### src/rtl/data_mem_arbiter.sv
// Two-requester data-memory arbiter: the core has priority and the DMA gets a guaranteed slot
// after STARVE_LIMIT consecutive lost cycles. Responses are registered one cycle after grant.
module data_mem_arbiter #(
    parameter int unsigned STARVE_LIMIT = 4
) (
    input  logic        i_clk,
    input  logic        i_rst,

    input  logic        i_core_valid,
    input  logic        i_core_we,
    input  logic [31:0] i_core_addr,
    input  logic [31:0] i_core_wd,
    input  logic [1:0]  i_core_mask_type,
    input  logic        i_core_ext_type,
    output logic        o_core_ready,
    output logic        o_core_stall,
    output logic        o_core_rvalid,
    output logic [31:0] o_core_rd,

    input  logic        i_dma_valid,
    input  logic        i_dma_we,
    input  logic [31:0] i_dma_addr,
    input  logic [31:0] i_dma_wd,
    input  logic [1:0]  i_dma_mask_type,
    input  logic        i_dma_ext_type,
    output logic        o_dma_ready,
    output logic        o_dma_rvalid,
    output logic [31:0] o_dma_rd,

    output logic        o_mem_we,
    output logic [31:0] o_mem_addr,
    output logic [31:0] o_mem_wd,
    output logic [1:0]  o_mem_mask_type,
    output logic        o_mem_ext_type,
    input  logic [31:0] i_mem_rd
);

    localparam logic [1:0] IDLE      = 2'd0;
    localparam logic [1:0] RESP_CORE = 2'd1;
    localparam logic [1:0] RESP_DMA  = 2'd2;

    localparam logic [3:0] LIMIT = 4'(STARVE_LIMIT);

    logic [1:0]  state_q, state_d;
    logic [3:0]  starve_cnt_q, starve_cnt_d;
    logic [31:0] core_rd_q, core_rd_d;
    logic [31:0] dma_rd_q, dma_rd_d;

    logic grant_core;
    logic grant_dma;
    logic dma_forced;

    // Reset suppresses every grant so no write can slip through during the reset cycle.
    always_comb begin
        dma_forced = i_dma_valid && (starve_cnt_q == LIMIT);
        grant_core = 1'b0;
        grant_dma  = 1'b0;
        if (!i_rst) begin
            if (i_core_valid && !dma_forced) begin
                grant_core = 1'b1;
            end else if (i_dma_valid) begin
                grant_dma = 1'b1;
            end
        end
    end

    always_comb begin
        o_mem_we        = 1'b0;
        o_mem_addr      = 32'h0;
        o_mem_wd        = 32'h0;
        o_mem_mask_type = 2'b00;
        o_mem_ext_type  = 1'b0;
        if (grant_core) begin
            o_mem_we        = i_core_we;
            o_mem_addr      = i_core_addr;
            o_mem_wd        = i_core_wd;
            o_mem_mask_type = i_core_mask_type;
            o_mem_ext_type  = i_core_ext_type;
        end else if (grant_dma) begin
            o_mem_we        = i_dma_we;
            o_mem_addr      = i_dma_addr;
            o_mem_wd        = i_dma_wd;
            o_mem_mask_type = i_dma_mask_type;
            o_mem_ext_type  = i_dma_ext_type;
        end
    end

    always_comb begin
        state_d = IDLE;
        if (grant_core) begin
            state_d = RESP_CORE;
        end else if (grant_dma) begin
            state_d = RESP_DMA;
        end

        // Counter only tracks an uninterrupted losing streak; any gap in DMA valid restarts it.
        starve_cnt_d = starve_cnt_q;
        if (!i_dma_valid || grant_dma) begin
            starve_cnt_d = 4'd0;
        end else if (starve_cnt_q < LIMIT) begin
            starve_cnt_d = starve_cnt_q + 4'd1;
        end

        core_rd_d = core_rd_q;
        if (grant_core) begin
            core_rd_d = i_core_we ? 32'h0 : i_mem_rd;
        end

        dma_rd_d = dma_rd_q;
        if (grant_dma) begin
            dma_rd_d = i_dma_we ? 32'h0 : i_mem_rd;
        end
    end

    always_ff @(posedge i_clk) begin
        if (i_rst) begin
            state_q      <= IDLE;
            starve_cnt_q <= 4'd0;
            core_rd_q    <= 32'h0;
            dma_rd_q     <= 32'h0;
        end else begin
            state_q      <= state_d;
            starve_cnt_q <= starve_cnt_d;
            core_rd_q    <= core_rd_d;
            dma_rd_q     <= dma_rd_d;
        end
    end

    assign o_core_ready = grant_core;
    assign o_dma_ready  = grant_dma;
    assign o_core_stall = i_core_valid & ~grant_core;

    // A response pending from the cycle before reset is dropped rather than delivered.
    assign o_core_rvalid = (state_q == RESP_CORE) && !i_rst;
    assign o_dma_rvalid  = (state_q == RESP_DMA) && !i_rst;
    assign o_core_rd     = core_rd_q;
    assign o_dma_rd      = dma_rd_q;

endmodule

### config.mk
export PLATFORM = asap7
export DESIGN_NAME = data_mem_arbiter
export DESIGN_NICKNAME = d
export VERILOG_FILES = /design/src/rtl/data_mem_arbiter.sv
export SDC_FILE = /design/constraint.sdc
export NUM_CORES = 1
export LEC_CHECK = 0
export BUFFER_PORTS_ARGS = -buffer_cell BUFx2_ASAP7_75t_R
export CORE_MARGIN = 1
export CORE_UTILIZATION = 30
export CORNER = BC
export DETAILED_ROUTE_END_ITERATION = 10
export GPL_TIMING_DRIVEN = 1
export MAX_ROUTING_LAYER = M5
export SLEW_MARGIN = 10
export SYNTH_ARGS = -nofsm -noshare
export SYNTH_HDL_FRONTEND = slang
export SYNTH_SLANG_ARGS = --single-unit
### constraint.sdc
# times in ps, capacitances in fF
create_clock -name i_clk -period 180 [get_ports i_clk]
set_input_delay 0 -clock i_clk [delete_from_list [all_inputs] [get_ports i_clk]]
set_output_delay 0 -clock i_clk [all_outputs]
set_load 5 [all_outputs]
# Word-level counts from Yosys, hierarchy flattened
# Index checks and enable logic that the tools add are counted.
[classes] n_addsub=1 n_lt_le_gt_ge=1 eq_ne=3 n_mux=19 bitwise_logic=2 reduce_logical=10
[ops] cell="2-to-1 mux 32 bit" n=6
[ops] cell="2-to-1 mux 1 bit" n=10
[ops] cell="2-to-1 mux 2 bit" n=3
[ops] cell="adder 4 x 1 -> 4 bit (second input constant)" n=1
[ops] cell="== test 4 x 3 -> 1 bit (second input constant)" n=1
[ops] cell="logical AND 1 bit" n=4
[ops] cell="less-than comparator 4 x 3 -> 1 bit (second input constant)" n=1
[ops] cell="OR reduction 2 bit" n=2
[ops] cell="zero test 1 bit" n=3
[ops] cell="== test 2 x 1 -> 1 bit (second input constant)" n=1
[ops] cell="== test 2 bit (second input constant)" n=1
[ops] cell="bitwise AND 1 bit" n=1
[ops] cell="logical OR 1 bit" n=1
[ops] cell="inverter 1 bit" n=1
[totals] register_bits=70 input_bits=172 elab_cells=41

# Depth between registers and ports, before layout
# Gate-level depths: netlist of run 1.
[logic_depth] depth_word=8 mapped_depth=7 depth_no_buf=4

# Worst setup path before layout of run 1
# No wires, ideal clock.
[synth_timing] kind="register to register" startpoint="reg starve_cnt_q[0]" endpoint="reg core_rd_q[1] (netlist: o_core_rd[1])" setup_ps=15.4 arrival_ps=152.3 required_time_ps=164.6 setup_slack_ps=12.3 stages_incl_launch_ff=7 synth_period_minus_slack_ps=167.7 cell_sequence="DFFHQNx1 > AND3x1 > AO31x2 > BUFx6f > BUFx6f > OR4x1 > NAND2x1"
[synth_between] elab_chain_cells=6
[synth_lines] item="start, declared" line_no="45" text="logic [3:0] starve_cnt_q, starve_cnt_d;"
[synth_lines] item="start signal, assigned" line_no="123" text="starve_cnt_q <= starve_cnt_d;"
[synth_lines] item="== test 4 x 3 -> 1 bit" line_no="55" text="dma_forced = i_dma_valid && (starve_cnt_q == LIMIT);"
[synth_lines] item="logical AND 1 bit" line_no="55"
[synth_lines] item="zero test 1 bit" line_no="59" text="if (i_core_valid && !dma_forced) begin"
[synth_lines] item="logical AND 1 bit" line_no="59"
[synth_lines] item="2-to-1 mux 1 bit" line_no="59"
[synth_lines] item="2-to-1 mux 1 bit" line_no="58" text="if (!i_rst) begin"
[synth_lines] item="end signal, assigned" line_no="124" text="core_rd_q <= core_rd_d;"
[synth_lines] item="end, declared" line_no="46" text="logic [31:0] core_rd_q, core_rd_d;"
# Every way passes these cells.
# A chain may end at the register's enable or synchronous reset.

# Worst setup path in the final report of run 1
[layout_timing] startpoint="reg starve_cnt_q[1]" endpoint="out o_mem_addr[5]"
[layout_between] elab_chain_cells=8
[layout_lines] item="== test 4 x 3 -> 1 bit *" line_no="55"
[layout_lines] item="logical AND 1 bit *" line_no="55"
[layout_lines] item="zero test 1 bit *" line_no="59"
[layout_lines] item="logical AND 1 bit *" line_no="59"
[layout_lines] item="2-to-1 mux 1 bit" line_no="59"
[layout_lines] item="2-to-1 mux 1 bit" line_no="58"
[layout_lines] item="2-to-1 mux 32 bit" line_no="79" text="end else if (grant_dma) begin"
[layout_lines] item="2-to-1 mux 32 bit *" line_no="73" text="if (grant_core) begin"
[layout_lines] item="end, declared" line_no="31" text="output logic [31:0] o_mem_addr,"
# Mark *: on every way between the ends. The rest lies on a longest branch, timed or not.

==> summary.txt, run 1 <==
Run status
  • Status: finished with violations
  • Failing checks: setup timing

Setup path
  • Critical Path Start Type: flip-flop
  • Worst-path maximum fanout: 8
  • Crit path kind: reg -> out
  • Reg2Reg Setup Slack: -20 ps
  • Setup crit end kind: primary output
  • Worst Path Arrival: 229 ps
  • Crit path required time: 180 ps

Pwr
  • Power Total: 1670 uW
  • Cell Pwr Density: between 15000 and 20000 mW/mm^2
  • Maximum vdd drop: 4.79 mV
  • Leak Pwr: 0.0783 uW

Final layout
  • Share of post-route cells with drive strength above 1: 0.610
  • Final #Nets: 1237
  • Antenna cells: 0
  • P&R area growth vs syn: 56.5%

Timing
  • Worst-Margin Slew: 94.9 ps
  • Final WS setup: -49.4 ps
  • Fmax: 4360 MHz
  • RSZ-0062 raised after global routing: true
  • TNS Setup: -3482 ps
  • Worst relative slew slack: 0.704
  • Count of final hold-check violations: 0
  • Clock Skews: 2.46 ps
  • Clock period minus worst slack: around 230 ps
  • Part of the cycle the worst path needs: 1.27
  • Final setup viols: 96
  • Slew Limit Fails: 0

Die
  • Die Y: 17.3 um
  • DIE AREA: between 200 and 300 sq um
  • Area of the core: 230 sq um
  • # rows: 56
  • Starting Density: 0.305
  • # IOs: 309
  • Die W: 17.3 um

CTS
  • Max Root-Sink Buffers: 2
  • Clock transition at the registers of the reported paths: 17 ps
  • Sink Count: 70
  • Root buf cell: BUFx4
  • TritonCTS buffer count: 9
  • Clk Latency, worst-skew pair: 46 ps
  • CTS tree: done
  • CTS H-tree lvls: 3

Drt
  • DRT iter0 DRCs: roughly 130
  • Wire length per cell: roughly 2.2 um
  • Antenna Nets Post-Route: 0
  • Drt drc: 0
  • Via density: 6.39
  • Vias: 7540
  • Drt first pass iters: 3
  • Total wire length: 2.59 mm

Synthesis
  • Netlist cell types: 25
  • YS warnings: 1
  • Syn Inst Count: 660
  • Sequential fraction of the synthesis area: 0.291
  • Yosys reg bits: 70
  • Avg Cell Area, Syn: 0.106 sq um
  • Synth Cell Area: 70.2 sq um
  • Syn Nets: 832

GRT
  • Total GRT Usage: 0.132
  • First-pass GRT wire length: 3.86 mm
  • Pin count of the biggest net entering global routing: 63
  • Grt ovf: 0
  • Vias in the first global route: approximately 7100

Worst hold path
  • Hold WC Path Type: in -> reg

Placement
  • Number of port buffers: 308
  • Routability cong.: 0.614
  • Post-detail-place hpwl: 1.79 mm

Run
  • Max cap viols: 0
[stage by stage]
| step | hold slack (ps) | cell area [sq um] | setup WS, ps | util | instances |
|---|---|---|---|---|---|
| after floorplan | 0.676 | 70.2 | 12.3 | - | 660 |
| after global placement | 18.0 | 93.4 | 4.42 | 0.406 | 1042 |
| after detailed placement | 17.8 | 93.4 | 2.99 | 0.406 | 1042 |
| after CTS | 1.35 | 109 | -48.0 | 0.473 | 1179 |
| after global routing | 0.831 | 110 | -57.6 | 0.477 | 1180 |
| final | 2.95 | 110 | -49.4 | 0.477 | 1180 |
[layer usage]
layer	track usage	up-vias	wire length, um
M2	0.226	3834	966
M1	-	2980	-
M3	0.193	603	1170
M4	0.0428	123	333
M7	-	-	0
M6	-	0	0
M5	0.0345	0	120
[final cells by class]
cell class	instances	area, sq um
fill	1203	120
multi-input combinational	424	41.0
timing repair buffer	457	39.0
sequential	70	20.4
inverter	103	4.55
tap	112	3.27
clock buffer	14	1.65
[power by group]
| group | leakage [uW] | internal, uW | switching (uW) |
|---|---|---|---|
| Combinational | 0.0655 | 326 | 297 |
| Clock | 0.00132 | 221 | 203 |
| Sequential | 0.0115 | 611 | 9.59 |
[sequential cells by signal, summed over array words and instances, names as in the netlist]
signal / flops
o_core_rd: 32
o_dma_rd: 32
starve_cnt_q: 4
state_q: 2
[cell families after synthesis]
logic type,synth area share
AO/OA/AOI/OAI,0.150
XOR/XNOR,0.00457
AND/OR/NAND/NOR,0.410
flip-flops,0.291
buffers and inverters,0.145
[worst max-delay path, stage by stage (launching register included)]
cell	delay, ps
DFFHQNx1	46
NAND3x1	22
OA31x2	28
BUFx6f	19
BUFx12f	15
AND2x4	17
OA21x2	16
BUFx6f	14
[path summary, 6_finish.rpt]
path                                       from       endpoint  cells after the start
worst max-delay path            starve_cnt_q[1]  o_mem_addr[5]                      7
worst min-delay path                i_mem_rd[3]    o_dma_rd[3]                      5
worst max register to register  starve_cnt_q[1]  o_core_rd[28]                      7
worst min register to register    o_core_rd[11]  o_core_rd[11]                      2
[synth_stat cells]
cell        n  area share
AND2x2    101        0.13
AND3x1     74       0.092
AND4x1     35       0.051
AO21x1     33       0.041
AO31x2      1      0.0033
AO32x1      1      0.0017
BUFx2      45       0.047
BUFx3       7      0.0087
BUFx6f     12       0.025
DFFHQNx1   70        0.29
INVx1     102       0.064
INVx2       1     0.00083
NAND2x1    33       0.041
NAND2x2     1      0.0021
NAND3x1     1      0.0023
NOR2x1      3      0.0037
OA21x2     68       0.099
OA31x2      1      0.0031
OAI21x1     1      0.0017
OR2x2       1      0.0012
OR3x1      34       0.042
OR3x2       1      0.0015
OR4x1      32       0.047
XNOR2x2     1      0.0023
XOR2x2      1      0.0023
[layout by cell type (no fill, tap or decap), drive strengths merged]
master,count
BUF,471
INV,103
AND2,101
AND3,74
DFFHQN,70
OA21,68
AND4,35
OR3,35
NAND2,34
AO21,33
OR4,32
NOR2,3
AO31,2
NAND3,1
OA31,1
AO32,1
XOR2,1
XNOR2,1
OR2,1
OAI21,1
[timing repair]
item                       CTS  global route
hold buffers               101             0
setup buffers               12             3
cloned                      11             2
resized for setup          155            22
setup endpoints to repair   71           103
hold endpoints to repair    68             0
pin swaps                   47            31
No activity file was read; power rests on OpenSTA's default activity.
==> run 2: changes to the inputs <==
Settings changed: SKIP_CTS_REPAIR_TIMING from default to 1.
==> summary.txt, run 2 (synthesis results as in run 1) <==
Run status
  • Status: finished with violations
  • Failing checks: hold timing, setup timing

Timing
  • Final setup viols: 103 (+7.3%)
  • Worst relative slew slack: 0.702 (-0.00172)
  • Part of the cycle the worst path needs: 1.28 (+0.00240)
  • Worst hold margin: -0.370 ps (-3.32 ps)
  • Count of final hold-check violations: 1 (+1)
  • Slew Limit Fails: 0 (unchanged)
  • Final WS setup: -49.9 ps (-0.432 ps)
  • Worst-Margin Slew: 95.4 ps (+0.550 ps)
  • Fmax: 4350 MHz (-0.19%)
  • Clock period minus worst slack: 230 ps (+0.432 ps)
  • Clock Skews: 2.48 ps (+0.0126 ps)
  • RSZ-0062 raised after global routing: true

Setup path
  • Worst Path Arrival: 230 ps (about the same)
  • Crit path kind: reg -> out
  • Worst-path maximum fanout: 29 (+21)
  • Setup crit end kind: primary output
  • Cells along the critical path: NAND3x1 -> OA31x2 -> BUFx6f -> AND2x2 -> OA21x2 -> BUFx2
  • Critical Path Start Type: flip-flop
  • CP peak stage delay: 46 ps (about the same)
  • Slowest-stage cell, CP: DFFHQNx1
  • Crit path required time: 180 ps (about the same)

Placement
  • Routability cong.: 0.614 (unchanged)
  • Pre-CTS setup slack: 2.99 ps (unchanged)
  • Number of port buffers: 308 (unchanged)
  • Cell Count Post-Placement: 1042 (unchanged)
  • Post-detail-place hpwl: 1.79 mm (unchanged)

CTS
  • Root buf cell: BUFx4
  • Clock transition at the registers of the reported paths: 17 ps (about the same)
  • Max Root-Sink Buffers: 2 (unchanged)
  • CTS H-tree lvls: 3 (unchanged)
  • CTS tree: done
  • Sink Count: 70 (unchanged)
  • Clk Latency, worst-skew pair: 46 ps (about the same)
  • TritonCTS buffer count: 9 (unchanged)

Die
  • Die W: 17.3 um (unchanged)
  • DIE AREA: 299 sq um (unchanged)
  • # IOs: 309 (unchanged)
  • Starting Density: 0.305 (unchanged)
  • Die Y: 17.3 um (unchanged)
  • Area of the core: 230 sq um (unchanged)
  • # rows: 56 (unchanged)

GRT
  • M3 Usage GRT: 0.163 (-0.0299)
  • GR peak layer: M2
  • M2 GRT Util: 0.205 (-0.0203)
  • Grt ovf: 0 (unchanged)
  • Total GRT Usage: 0.118 (-0.0131)
  • GR Layer Usage M4: 0.0457 (+0.00286)
  • First-pass GRT wire length: 3.47 mm (-10%)
  • Vias in the first global route: 6313 (-11%)
  • Pin count of the biggest net entering global routing: 63 (unchanged)

Pwr
  • Power Total: 1640 uW (-1.5%)
  • Leak Pwr: 0.0747 uW (-4.5%)
  • Maximum vdd drop: 4.81 mV (+0.27%)
  • Cell Pwr Density: 15300 mW/mm^2 (+1.0%)

Final layout
  • Antenna cells: 0 (unchanged)
  • Final #Nets: 1223 (-1.1%)
  • Final Non-Filler Cells: 1166 (-1.2%)
  • P&R area growth vs syn: 52.6%
  • Fin util: 0.465 (-0.0120)
  • Fill count: 1220 (+1.4%)
  • Share of post-route cells with drive strength above 1: 0.604 (-0.00612)
  • Commonest cells after routing, fill and taps aside: BUFx2, INVx1, AND2x2, AND3x1, DFFHQNx1
  • Commonest non-fill, non-tap cell in the layout: BUFx2

Worst hold path
  • Hold WC Path Type: in -> reg

Drt
  • Drt first pass iters: 4 (+1)
  • Drt drc: 0 (unchanged)
  • Via density: 6.39 (about the same)
  • DRT iter0 DRCs: 150 (+14%)
  • Antenna Nets Post-Route: 0 (unchanged)
  • Wire length per cell: 2.13 um (-2.9%)
  • Total wire length: 2.48 mm (-4.1%)
  • Vias: 7451 (-1.2%)

Run
  • Max cap viols: 0 (unchanged)
==> run 2: worst max-delay path: cells and delay by family, from the launching register on <==
kind | cells | cell delay [ps]
compound gates | 2 | 45
buf+inv | 2 | 39
simple gates | 2 | 42
flops | 1 | 46
==> run 2: worst paths after layout <==
path / from / to / slack [ps] / cells after the start
hold reg to reg: o_core_rd[11] / o_core_rd[11] / 44 / 2
hold / removal: i_mem_rd[9] / o_core_rd[9] / -0.4 / 6
setup reg to reg: starve_cnt_q[3] / o_core_rd[21] / -31 / 8
setup / recovery: starve_cnt_q[1] / o_mem_addr[13] / -50 / 6
==> run 2: where the power goes <==
part           total (uW)  switching, uW  internal [uW]
logic                 599            289            310
registers             621           9.54            611
clock network         423            202            221
total                1640            500           1140
==> run 2: final cells by class <==
cell class | count | area [sq um] | share of cell area
inverters | 103 | 4.53 | 0.0423
multi-input cells | 424 | 39.9 | 0.373
flip-flops and latches | 70 | 20.4 | 0.191
clock buffers | 14 | 1.65 | 0.0154
repair buffers | 443 | 37.3 | 0.348
well taps | 112 | 3.27 | 0.0305
==> run 2: metrics by stage <==
| step | instance area (sq um) | TNS [ps] |
|---|---|---|
| after global placement | 93.4 | 0 |
| after global routing | 107 | -4514 |
| after CTS | 95.1 | -3360 |
| after detailed placement | 93.4 | 0 |
| final | 107 | -3763 |
| after floorplan | 70.2 | 0 |
==> run 2: metal layers <==
layer,vias to the layer above,wire length (um)
M2,3809,935
M7,-,0
M3,563,1100
M1,2952,-
M4,127,321
M6,0,0
M5,0,122
==> run 3: changes to the inputs <==
Clock period 180 ps to 270 ps, I/O delays scaled along.
==> summary.txt, run 3 (synthesis results as in run 1) <==
Final layout
  • Final Non-Filler Cells: 1158 (-0.69%)
  • Fill count: 1211 (-0.74%)
  • Commonest non-fill, non-tap cell in the layout: BUFx2
  • Commonest cells after routing, fill and taps aside: BUFx2, INVx1, AND2x2, AND3x1, DFFHQNx1
  • Antenna cells: 0 (unchanged)
  • P&R area growth vs syn: 46.6%
  • Share of post-route cells with drive strength above 1: 0.600 (-0.00398)
  • Area of the multi-input gates: 39.8 sq um (-0.29%)
  • Reg area: 20.4 sq um (unchanged)
  • Final #Nets: 1213 (-0.82%)
  • Post-route cell area: 103 sq um (-3.9%)

Timing
  • Final setup viols: 0 (-100%)
  • Clock Skews: 2.42 ps (-0.0557 ps)
  • Slew Limit Fails: 0 (unchanged)
  • Worst relative slew slack: 0.508 (-0.194)
  • RSZ-0062 raised after global routing: false
  • Count of final hold-check violations: 0 (-1)
  • TNS Setup: 0 ps (+3763 ps)
  • Clock period minus worst slack: 263 ps
  • Worst-Margin Slew: 157 ps (+61.9 ps)
  • Part of the cycle the worst path needs: 0.974
  • Fmax: 3800 MHz

Run
  • Max cap viols: 0 (unchanged)

Drt
  • Via density: 6.33 (-0.98%)
  • DRT iter0 DRCs: 124 (-17%)
  • Wire length per cell: 2.11 um (-0.81%)
  • M2 WL: 918 um (-1.8%)
  • Drt first pass iters: 4 (unchanged)
  • Antenna Nets Post-Route: 0 (unchanged)
  • M4 wire len: 337 um (+5.0%)
  • Total wire length: 2.44 mm (-1.5%)
  • Vias: 7327 (-1.7%)
  • Drt drc: 0 (unchanged)
  • WL M3: 1.07 mm (-3.2%)

Pwr
  • Leak Pwr: 0.0690 uW (-7.6%)
  • Combinational power share: 0.302 (-0.063)
  • Power Total: 1210 uW (-26%)
  • NetSw: 346 uW (-31%)
  • Net Sw Frac: 0.285 (-0.0191)
  • Internal power: 865 uW (-24%)
  • Maximum vdd drop: 4.67 mV (-2.8%)
  • Cell Pwr Density: 11800 mW/mm^2 (-23%)
  • Seq pwr share: 0.341 (-0.037)
  • Clock power share: 0.357 (+0.099)

CTS
  • TritonCTS buffer count: 9 (unchanged)
  • CTS H-tree lvls: 3 (unchanged)
  • CTS tree: done
  • Sink Count: 70 (unchanged)
  • Root buf cell: BUFx4
  • Clock transition at the registers of the reported paths: 18 ps (about the same)
  • Max Root-Sink Buffers: 2 (unchanged)
  • Clk Latency, worst-skew pair: 47 ps (about the same)

Setup path
  • R2R Path Start: starve_cnt_q[0]
  • Reg-to-reg endpoint: o_core_rd[16]
  • Worst reg2reg path depth: 7 (-1)
  • Critical Path Start Type: flip-flop
  • Worst-path maximum fanout: 17 (-41%)
  • Reg2Reg Setup Slack: 48 ps (+78 ps)
  • Crit path required time: 270 ps (+90 ps)
  • Crit path kind: reg -> out
  • Worst Path Arrival: 263 ps (+33 ps)
  • Setup crit end kind: primary output

GRT
  • Vias in the first global route: 6198 (-1.8%)
  • Grt ovf: 0 (unchanged)
  • Total GRT Usage: 0.118 (-0.000552)
  • First-pass GRT wire length: 3.46 mm (-0.35%)
  • Pin count of the biggest net entering global routing: 63 (unchanged)

Placement
  • Number of port buffers: 308 (unchanged)
  • DP Area: 91.7 sq um (-1.8%)
  • Post-detail-place hpwl: 1.75 mm (-1.9%)
  • Routability cong.: 0.586 (-4.5%)
  • Cell Count Post-Placement: 1029 (-1.2%)

Worst hold path
  • Worst hold endpoint: o_core_rd[30]
  • Min-Delay Startpoint: i_mem_rd[30]
  • Cell count of the worst hold path: 6 (unchanged)
  • Hold WC Path Type: in -> reg

Die
  • Die W: 17.3 um (unchanged)
  • # IOs: 309 (unchanged)
  • # rows: 56 (unchanged)
  • Area of the core: 230 sq um (unchanged)
  • Die Y: 17.3 um (unchanged)
  • DIE AREA: 299 sq um (unchanged)
  • Starting Density: 0.305 (unchanged)

Run status
  • Status: complete, no violations
==> run 3: changes by cell type in the layout (fill, tap and decap cells not counted), sizes merged <==
cell / delta
BUF: -9
INV: +1
==> run 3: worst max path at each step <==
stage,to,slack [ps],startpoint,cells past startpoint
2_1_floorplan,o_core_rd[1],102,starve_cnt_q[0],6
3_3_place_gp,o_mem_addr[28],56,starve_cnt_q[0],6
3_5_place_dp,o_mem_addr[28],55,starve_cnt_q[0],6
4_1_cts,o_mem_addr[28],2,starve_cnt_q[0],6
5_1_grt,o_mem_addr[5],0.8,starve_cnt_q[0],6
6_report,o_mem_addr[28],7,starve_cnt_q[0],6
==> run 3: cell type report <==
cell class,count,share of cell area
Clock buffer,15,0.0265
Sequential cell,70,0.198
Inverter,103,0.0441
Multi-Input combinational cell,424,0.387
Clock inverter,1,0.000709
Tap cell,112,0.0317
Timing Repair Buffer,433,0.311
==> run 3: per-stage QoR <==
| step | hold slack [ps] | worst slack, ps | utilization |
|---|---|---|---|
| after floorplan | 0.676 | 102 | - |
| final | 0.558 | 7.01 | 0.447 |
| after global routing | -0.250 | 0.834 | 0.447 |
| after global placement | 18.3 | 55.6 | 0.398 |
| after detailed placement | 18.5 | 54.8 | 0.398 |
| after CTS | -34.2 | 2.09 | 0.410 |
==> run 3: power by group through the flow <==
stage	sequential, uW	clock, uW	combinational [uW]
2_1_floorplan	427	0	227
3_3_place_gp	427	0	331
3_5_place_dp	427	0	330
4_1_cts	413	434	331
5_1_grt	413	447	380
6_report	413	432	366
==> run 3: layer usage <==
layer	vias to the layer above	part of all wire	track usage
M1	2934	-	-
M2	3691	0.38	0.202
M6	0	0	-
M3	575	0.44	0.164
M7	-	0	-
M5	0	0.050	0.0375
M4	127	0.14	0.0444
==> run 3: critical path: stages (launching register included) <==
cell and delay (ps):
DFFHQNx1 53, AND3x1 34, AO31x2 32, BUFx3 30, AND3x1 21, OA21x2 16, BUFx2 19
